## config.mk

```make
export PLATFORM = ihp-sg13g2
export DESIGN_NAME = ls_queue
export DESIGN_NICKNAME = d
export VERILOG_FILES = /design/src/rtl/ls_pkg.sv /design/src/rtl/cdb_snoop.sv /design/src/rtl/ls_queue.sv
export SDC_FILE = /design/constraint.sdc
export NUM_CORES = 2
export LEC_CHECK = 0
export ABC_AREA = 1
export BUFFER_PORTS_ARGS = -buffer_cell sg13g2_buf_2
export CORE_ASPECT_RATIO = 2
export CORE_MARGIN = 25
export CORE_UTILIZATION = 62
export CTS_BUF_LIST = sg13g2_buf_8 sg13g2_buf_16
export DETAILED_ROUTE_END_ITERATION = 12
export PLACE_DENSITY_LB_ADDON = 0.3
export SETUP_SLACK_MARGIN = 0.02
export SLEW_MARGIN = 5
export SYNTH_ARGS = -nofsm -noshare
export SYNTH_HDL_FRONTEND = slang
export SYNTH_SLANG_ARGS = --single-unit
```

## constraint.sdc

```tcl
create_clock -name clk -period 2.6 [get_ports clk]
set_clock_uncertainty 0.15 [all_clocks]
set_input_delay 0.65 -clock clk [delete_from_list [all_inputs] [get_ports clk]]
set_output_delay 0.65 -clock clk [all_outputs]
set_load 0.05 [all_outputs]
```

## src/rtl/ls_pkg.sv

```systemverilog
// ls_pkg: shared constants and default widths for the load/store queue.
package ls_pkg;
    localparam int DEPTH_D  = 8;
    localparam int CDB_N_D  = 2;
    localparam int DATA_W_D = 32;
    localparam int TAG_W_D  = 4;
    localparam int NAME_W_D = 5;
    localparam int OP_W_D   = 6;
    localparam int TAG_FREE  = 0;
    localparam int NAME_FREE = 0;
    localparam int OP_NOP    = 0;
    // Entry layout: op, name, imm, then per source operand a tag and a value.
    typedef enum logic [2:0] {
        F_OP, F_NAME, F_IMM, F_TAG_O, F_TAG_T, F_DATA_O, F_DATA_T
    } entry_field_e;
endpackage

```

## src/rtl/cdb_snoop.sv

```systemverilog
// cdb_snoop: compares one waiting tag against all CDB channels; lowest channel wins.
module cdb_snoop
    import ls_pkg::*;
#(
    parameter int CDB_N  = CDB_N_D,
    parameter int TAG_W  = TAG_W_D,
    parameter int DATA_W = DATA_W_D
) (
    input  logic [TAG_W-1:0]        tag,
    input  logic [CDB_N-1:0]        cdb_en,
    input  logic [CDB_N*TAG_W-1:0]  cdb_tag,
    input  logic [CDB_N*DATA_W-1:0] cdb_data,
    output logic                    hit,
    output logic [DATA_W-1:0]       data
);
    always_comb begin
        hit  = 1'b0;
        data = '0;
        for (int k = CDB_N - 1; k >= 0; k--)
            if (cdb_en[k] && tag != TAG_W'(TAG_FREE) && cdb_tag[k*TAG_W +: TAG_W] == tag) begin
                hit  = 1'b1;
                data = cdb_data[k*DATA_W +: DATA_W];
            end
    end
endmodule

```

## src/rtl/ls_queue.sv

```systemverilog
// ls_queue: in-order load/store queue with CDB operand wakeup and a registered issue stage.
module ls_queue
    import ls_pkg::*;
#(
    parameter int DEPTH  = DEPTH_D,
    parameter int CDB_N  = CDB_N_D,
    parameter int DATA_W = DATA_W_D,
    parameter int TAG_W  = TAG_W_D,
    parameter int NAME_W = NAME_W_D,
    parameter int OP_W   = OP_W_D,
    parameter logic [TAG_W-$clog2(DEPTH)-1:0] LS_PREFIX = 1'b1
) (
    input  logic                         clk,
    input  logic                         rst,
    input  logic                         flush,
    input  logic [CDB_N-1:0]             cdb_en,
    input  logic [CDB_N*TAG_W-1:0]       cdb_tag,
    input  logic [CDB_N*DATA_W-1:0]      cdb_data,
    input  logic                         alloc_en,
    input  logic [OP_W-1:0]              alloc_op,
    input  logic [NAME_W-1:0]            alloc_name,
    input  logic [DATA_W-1:0]            alloc_imm,
    input  logic [TAG_W-1:0]             alloc_tag_o,
    input  logic [TAG_W-1:0]             alloc_tag_t,
    input  logic [DATA_W-1:0]            alloc_data_o,
    input  logic [DATA_W-1:0]            alloc_data_t,
    output logic                         alloc_rdy,
    output logic [$clog2(DEPTH+1)-1:0]   free_cnt,
    output logic                         issue_valid,
    input  logic                         issue_ready,
    output logic [OP_W-1:0]              issue_op,
    output logic [NAME_W-1:0]            issue_name,
    output logic [DATA_W-1:0]            issue_imm,
    output logic [DATA_W-1:0]            issue_data_o,
    output logic [DATA_W-1:0]            issue_data_t,
    output logic [TAG_W-1:0]             issue_tag
);
    localparam int IDX_W = $clog2(DEPTH);
    localparam int CNT_W = $clog2(DEPTH + 1);

    logic [OP_W-1:0]   op_q     [DEPTH];
    logic [NAME_W-1:0] name_q   [DEPTH];
    logic [DATA_W-1:0] imm_q    [DEPTH];
    logic [TAG_W-1:0]  tag_o_q  [DEPTH];
    logic [TAG_W-1:0]  tag_t_q  [DEPTH];
    logic [DATA_W-1:0] data_o_q [DEPTH];
    logic [DATA_W-1:0] data_t_q [DEPTH];
    logic [DATA_W-1:0] wd_o     [DEPTH];
    logic [DATA_W-1:0] wd_t     [DEPTH];
    logic [DEPTH-1:0]  hit_o, hit_t;
    logic [IDX_W-1:0]  head, tail;
    logic [CNT_W-1:0]  count;
    logic              a_hit_o, a_hit_t, head_rdy, pop, alloc_do;
    logic [DATA_W-1:0] a_d_o, a_d_t;

    assign alloc_rdy = count != CNT_W'(DEPTH);
    assign free_cnt  = CNT_W'(DEPTH) - count;
    assign alloc_do  = alloc_en && alloc_rdy;
    assign head_rdy  = count != '0 && tag_o_q[head] == TAG_W'(TAG_FREE) && tag_t_q[head] == TAG_W'(TAG_FREE);
    assign pop       = head_rdy && (!issue_valid || issue_ready);

    for (genvar i = 0; i < DEPTH; i++) begin : g_e
        cdb_snoop #(.CDB_N(CDB_N), .TAG_W(TAG_W), .DATA_W(DATA_W)) u_o (
            .tag(tag_o_q[i]), .cdb_en(cdb_en), .cdb_tag(cdb_tag), .cdb_data(cdb_data),
            .hit(hit_o[i]), .data(wd_o[i]));
        cdb_snoop #(.CDB_N(CDB_N), .TAG_W(TAG_W), .DATA_W(DATA_W)) u_t (
            .tag(tag_t_q[i]), .cdb_en(cdb_en), .cdb_tag(cdb_tag), .cdb_data(cdb_data),
            .hit(hit_t[i]), .data(wd_t[i]));
    end

    // Bypass: a source produced on the CDB in the allocation cycle is captured as ready.
    cdb_snoop #(.CDB_N(CDB_N), .TAG_W(TAG_W), .DATA_W(DATA_W)) u_ao (
        .tag(alloc_tag_o), .cdb_en(cdb_en), .cdb_tag(cdb_tag), .cdb_data(cdb_data),
        .hit(a_hit_o), .data(a_d_o));
    cdb_snoop #(.CDB_N(CDB_N), .TAG_W(TAG_W), .DATA_W(DATA_W)) u_at (
        .tag(alloc_tag_t), .cdb_en(cdb_en), .cdb_tag(cdb_tag), .cdb_data(cdb_data),
        .hit(a_hit_t), .data(a_d_t));

    always_ff @(posedge clk or negedge rst) begin
        if (!rst) begin
            head  <= '0;
            tail  <= '0;
            count <= '0;
        end else if (flush) begin
            head  <= '0;
            tail  <= '0;
            count <= '0;
        end else begin
            head  <= head + IDX_W'(pop);
            tail  <= tail + IDX_W'(alloc_do);
            count <= count + CNT_W'(alloc_do) - CNT_W'(pop);
        end
    end

    always_ff @(posedge clk or negedge rst) begin
        if (!rst) begin
            for (int i = 0; i < DEPTH; i++) begin
                op_q[i]     <= '0;
                name_q[i]   <= '0;
                imm_q[i]    <= '0;
                tag_o_q[i]  <= '0;
                tag_t_q[i]  <= '0;
                data_o_q[i] <= '0;
                data_t_q[i] <= '0;
            end
        end else begin
            for (int i = 0; i < DEPTH; i++) begin
                if (hit_o[i]) begin
                    tag_o_q[i]  <= '0;
                    data_o_q[i] <= wd_o[i];
                end
                if (hit_t[i]) begin
                    tag_t_q[i]  <= '0;
                    data_t_q[i] <= wd_t[i];
                end
            end
            if (alloc_do) begin
                op_q[tail]     <= alloc_op;
                name_q[tail]   <= alloc_name;
                imm_q[tail]    <= alloc_imm;
                tag_o_q[tail]  <= a_hit_o ? '0 : alloc_tag_o;
                tag_t_q[tail]  <= a_hit_t ? '0 : alloc_tag_t;
                data_o_q[tail] <= a_hit_o ? a_d_o : alloc_data_o;
                data_t_q[tail] <= a_hit_t ? a_d_t : alloc_data_t;
            end
        end
    end

    always_ff @(posedge clk or negedge rst) begin
        if (!rst) begin
            issue_valid  <= 1'b0;
            issue_op     <= '0;
            issue_name   <= '0;
            issue_imm    <= '0;
            issue_data_o <= '0;
            issue_data_t <= '0;
            issue_tag    <= '0;
        end else if (flush) begin
            issue_valid <= 1'b0;
        end else if (pop) begin
            issue_valid  <= 1'b1;
            issue_op     <= op_q[head];
            issue_name   <= name_q[head];
            issue_imm    <= imm_q[head];
            issue_data_o <= data_o_q[head];
            issue_data_t <= data_t_q[head];
            issue_tag    <= name_q[head] != NAME_W'(NAME_FREE) ? {LS_PREFIX, head} : '0;
        end else if (issue_ready) begin
            issue_valid <= 1'b0;
        end
    end
endmodule

```

-- Word-level counts from Yosys, hierarchy flattened
Cells that the tools add are included.
- bits in registers: 1042
- output and inout port bits: 117
- word-level logic and storage cells: 372
- mux-type cells: 155
- $add $sub $neg: 5
- magnitude comparators: 3
- eq/ne operators: 37
- reductions and logical operators: 103
- bitwise operators: 3
- operators by type and width (operator ; number):
    two-way mux 32 bit ; 63
    bitwise mux 256 bit ; 3
    two-way mux 256 bit ; 2
    binary-select mux 32 bit (select 3 bit) ; 3
    equality test 4 bit ; 36
    two-way mux 4 bit ; 25
    demux 32 bit (select 3 bit) ; 1
    logical AND 1 bit ; 77
    nonzero test 4 bit ; 19
    bitwise mux 32 bit ; 2
    bitwise mux 48 bit ; 1
    bitwise mux 40 bit ; 1
    two-way mux 1 bit ; 39
    binary-select mux 4 bit (select 3 bit) ; 2
    binary-select mux 6 bit (select 3 bit) ; 1
    demux 6 bit (select 3 bit) ; 1
    two-way mux 6 bit ; 3
    binary-select mux 5 bit (select 3 bit) ; 1
    demux 5 bit (select 3 bit) ; 1
    two-way mux 5 bit ; 3
    demux 4 bit (select 3 bit) ; 1
    greater-or-equal comparator 4 bit, second input constant ; 2
    zero test 4 bit ; 2
    inverter 3 -> 4 bit ; 2
    13 further kinds ; 15

-- Longest topological paths before layout
- depth after elaboration: 10
- depth in mapped cells: 18
- depth with buffers taken out: 14

-- By module
Synthesis repeated with hierarchy kept, for this count alone.
- cells, all modules: 9010
- area total of the unflattened synthesis: 125931.9 µm²
- modules (own cells, without submodules) (module ; sequential area each (µm²) ; area an instance (µm²) ; times used ; cells each):
    ls_queue ; 51046.3 ; 102025.4 ; 1 ; 6508
    cdb_snoop ; 0.0 ; 1328.1 ; 18 ; 139

-- Least setup slack after synthesis
OpenSTA, ideal clock, no wires.
- kind: input to register
- start: input port cdb_tag[3]
- end: register data_o_q[69] (netlist bit)
- stages on the path: 15
- data required time: 2.322 ns
- buffers on the path: 7
- slack: 0.467 ns
- arrival: 1.855 ns
- cells stage by stage: buf_8 buf_16 xnor2_1 nand2_2 nor4_2 nand2_2 buf_8 and2_1 buf_4 buf_16 buf_16 o21ai_1 buf_8 nand2_1 a22oi_1
- cells in the longest elaborated chain, start to end: 6
- elaborated cells on any way between the ends: 12
- RTL lines (item ; RTL line ; RTL):
    start: declaration ; ls_queue.sv:17 ; input logic [CDB_N*TAG_W-1:0] cdb_tag,
    equality test 4 bit ; cdb_snoop.sv:20 ; if (cdb_en[k] && tag != TAG_W'(TAG_FREE) && cdb_tag[k*TAG_W +: TAG_W] == tag) begin
    logical AND 1 bit ; cdb_snoop.sv:20 ;
    two-way mux 32 bit or two-way mux 1 bit (tied branches) ; cdb_snoop.sv:20 ;
    two-way mux 32 bit, on equally long branches ; ls_queue.sv:108, ls_queue.sv:123 ;
    bitwise mux 256 bit ; ls_queue.sv:123 ; data_o_q[tail] <= a_hit_o ? a_d_o : alloc_data_o;
    two-way mux 256 bit * ; ls_queue.sv:117 ; if (alloc_do) begin
    end signal: indexed assignment ; ls_queue.sv:110 ; data_o_q[i] <= wd_o[i];
    end signal: indexed assignment ; ls_queue.sv:123 ;
    end: declaration ; ls_queue.sv:46 ; logic [DATA_W-1:0] data_o_q [DEPTH];
Mark *: on every way between the ends. The rest lies on a longest branch, timed or not.
A chain may end at the register's enable or synchronous reset.

-- Final worst setup path
- start: input port cdb_tag[3]
- end: register data_t_q[3] (netlist bit)
- cells in the longest elaborated chain, start to end: 6
- elaborated cells on any way between the ends: 12
- RTL lines (item ; RTL line ; RTL):
    equality test 4 bit ; cdb_snoop.sv:20 ;
    logical AND 1 bit ; cdb_snoop.sv:20 ;
    two-way mux 32 bit or two-way mux 1 bit (tied branches) ; cdb_snoop.sv:20 ;
    two-way mux 32 bit, on equally long branches ; ls_queue.sv:112, ls_queue.sv:124 ;
    bitwise mux 256 bit ; ls_queue.sv:124 ; data_t_q[tail] <= a_hit_t ? a_d_t : alloc_data_t;
    two-way mux 256 bit * ; ls_queue.sv:117 ;
    end signal: indexed assignment ; ls_queue.sv:114 ; data_t_q[i] <= wd_t[i];
    end signal: indexed assignment ; ls_queue.sv:124 ;
    end: declaration ; ls_queue.sv:47 ; logic [DATA_W-1:0] data_t_q [DEPTH];
Marks and branches as above.

==> summary.txt <==
Routing
  • DRC errors left: 0
  • Number of routed nets with antenna violations: 0
  • Number of DRC violations after detailed-routing iteration 0: 7927
  • Routed wire length on Metal4: 66300 microns
  • Vias: 68.6k
  • Post-DR wirelength/cell: 36.2 microns
  • DRT Pass-1 Iters: 5
  • Routed Metal3 length: 124000 microns
  • Metal2 Wirelength: 147000 microns
  • Detailed-route wire length: 338000 microns
  • Via-per-instance ratio: 7.34

Cells and area
  • Synth-to-layout area growth: 12.6%
  • Number of inserted diodes: 0
  • Most used cells in the layout excluding fill and tap cells: sg13g2_o21ai_1, sg13g2_nand2_1, sg13g2_buf_1, sg13g2_dfrbpq_1, sg13g2_a21oi_1
  • Number of nets in the layout: 9538
  • Fraction of layout cells with a size suffix above 1: 11.8%
  • Leading cell type in the layout, fill and taps excluded: sg13g2_o21ai_1

Logic synthesis
  • Portion of the post-synthesis area used by sequential elements: 44.4%
  • Number of synthesized register bits: 1042
  • Most instantiated flip-flop cell in the synthesis netlist: sg13g2_dfrbpq_1
  • Count of yosys warnings during synthesis: 1
  • Average footprint of a synthesized cell: 14.0 sq um
  • Synth Net Count: 8395
  • Cell accounting for the most synthesized area: sg13g2_dfrbpq_1
  • Number of instances in the synthesized netlist: 8201
  • Netlist cell types: 35
  • Largest cells by area after synthesis: sg13g2_dfrbpq_1, sg13g2_o21ai_1, sg13g2_nand2_1
  • Syn Std Cell Area: 0.115 sq mm
  • Area fraction of the dominant cell type after synthesis: 44.4%

STA
  • Setup-violating endpoint count in the final report: 0
  • Max-slew violation total from the final report: 0
  • Pins over their fanout limit: 1
  • Maximum frequency from static timing analysis: 429 MHz
  • Worst Slack Setup Final: 0.267 ns
  • Slew at the pin closest to its max-slew limit: 0.688 ns
  • Hold violation count in the final report: 0
  • Fin crit period: 2.33 ns
  • Headroom to the max-slew limit: 72.6%
  • Final critical-path share of the clock period: 89.7%
  • Setup repair after global routing missed its margin: false
  • Worst-case hold slack: 0.135 ns

Critical path
  • Startpoint class of the critical path: primary input
  • Worst Setup End Kind: flop
  • Kind of critical path: primary input to flop
  • Data required, critical path: 2.73 ns
  • WP data arrival: 2.47 ns
  • Critical Path Fanout Max: 7

Global routing
  • Via count of the first global-routing pass: 61.0k
  • First-pass GRT wire length: 488000 microns
  • GR Util All Layers: 18.2%
  • Antenna violations before repair: 0
  • Pin count of the biggest net entering global routing: 17
  • Total overflow reported by the global router: 0

Flow run
  • Number of violations of the max-capacitance limit: 0

Place
  • Post-DP HPWL: 266000 microns
  • Buffers on Ports: 310
  • Routability Congestion: 0.605
  • Setup slack at placement: -0.113 ns

Outcome
  • Failing checks: max-fanout violations
  • Result of the run: finished with violations

Clocking
  • CTS clock-pin slew for the worst setup and hold paths: 0.02 ns
  • Clock H-tree levels: 5
  • Number of sinks on the clock net: 1042
  • Clock tree from TritonCTS: built
  • Post-CTS Hold Fix Bufs: 0
  • Total CTS buffers: 180
  • Clock root buffer: sg13g2_buf_16
  • Post-CTS Setup Bufs: 0
  • Maximum clock insertion buffer count: 4
  • CTS resizes: 0
  • Insertion delay to the later sink of the worst-skew pair: 0.43 ns

Min path
  • Hold crit path type: flop to flop

Power
  • P_leak: 4230 nW
  • Peak VDD IR: 17.7 mV
  • Power after layout: 61.9 mW
  • Pwr Density: 477 mW/mm^2

Floorplanning
  • Placeable core region: 0.184 sq mm
  • Taps Inserted: 0
  • Die Outline Area: 0.234 sq mm
  • I/O pin total: 311
  • Placement Rows: 160
  • Starting utilization of the core area: 62.6%
  • Chip Height: 659 microns
  • DIE WIDTH: 355 microns
==> worst paths after layout <==
kind                                      startpoint  slack (ns)                      end  cells past startpoint
worst max-delay path                      cdb_tag[3]        0.27    data_t_q[3]$_DFF_PN0_                     13
worst min-delay path            imm_q[7]$_DFFE_PN0P_        0.13     imm_q[7]$_DFFE_PN0P_                      2
worst max register to register    count[1]$_DFF_PN0_        0.27  data_t_q[220]$_DFF_PN0_                     15
worst min register to register  imm_q[7]$_DFFE_PN0P_        0.13     imm_q[7]$_DFFE_PN0P_                      2
max in group asynchronous                        rst        1.08   data_t_q[65]$_DFF_PN0_                      5
min in group asynchronous                        rst        0.50  data_o_q[184]$_DFF_PN0_                      2
==> cell families after synthesis <==
family                    share of synthesized area (%)
AOI/OAI and AO/OA                                  26.6
xor gates and xnor gates                          0.454
buffers and inverters                              14.1
DFF                                                44.4
muxes                                             0.126
and+or+nand+nor                                    14.4
==> metal layers <==
metal	GRT usage, %	vias up	share of wire, %
Metal1	-	30600	-
Metal2	46.0	31500	43
Metal3	23.4	6308	37
Metal4	6.35	181	20
Metal5	0.0203	-	0.37
==> cell usage after synthesis, types with 94 or more instances <==
cell	instances
sg13g2_a21oi_1	863
sg13g2_dfrbpq_1	1042
sg13g2_nand2b_1	180
sg13g2_inv_1	846
sg13g2_buf_8	143
sg13g2_o21ai_1	1705
sg13g2_a22oi_1	517
sg13g2_buf_4	181
sg13g2_nand3_1	94
sg13g2_buf_1	210
sg13g2_nor2_1	209
sg13g2_buf_2	336
sg13g2_nand2_1	1399
sg13g2_a221oi_1	103
==> registers in the layout, indices dropped and copies added (netlist names) <==
| register | flops |
|---|---|
| issue_name | 5 |
| issue_imm | 32 |
| issue_valid | 1 |
| data_o_q | 256 |
| head | 3 |
| count | 4 |
| issue_data_t | 32 |
| tag_t_q | 32 |
| issue_tag | 4 |
| issue_data_o | 32 |
| op_q | 48 |
| name_q | 40 |
| tail | 3 |
| issue_op | 6 |
| tag_o_q | 32 |
| data_t_q | 256 |
| imm_q | 256 |
==> metrics by stage <==
step           setup TNS, ns  std cells  area (sq um)  util [%]
2_1_floorplan              0       8201        115000         -
3_3_place_gp          -0.148       9161        121000      66.0
3_5_place_dp           -1.40       9162        121000      66.0
4_1_cts                    0       9346        130000      70.5
5_1_grt                    0       9346        130000      70.5
6_report                   0       9346        130000      70.5
==> power breakdown <==
group	internal, mW	total, mW	switching (mW)
Combinational	5.17	14.5	9.28
Sequential	29.8	31.8	2.04
Clock	10.3	15.6	5.26
==> cell type report <==
| class | instances | area (sq um) |
|---|---|---|
| Inverter | 931 | 5330 |
| Fill cell | 8780 | 54200 |
| Clock buffer | 184 | 8350 |
| Multi-Input combinational cell | 5352 | 47900 |
| Timing Repair Buffer | 1837 | 17000 |
| Sequential cell | 1042 | 51000 |
==> critical path, cell delays in order <==
cell	delay (ns)
sg13g2_buf_2	0.13
sg13g2_buf_1	0.17
sg13g2_buf_2	0.18
sg13g2_nor2_1	0.08
sg13g2_nor4_2	0.14
sg13g2_nand4_1	0.28
sg13g2_inv_2	0.18
sg13g2_buf_2	0.16
sg13g2_buf_1	0.14
sg13g2_nand2_1	0.07
sg13g2_o21ai_1	0.06
sg13g2_o21ai_1	0.12
sg13g2_a22oi_1	0.10
Power figures use the tool's default switching activity.
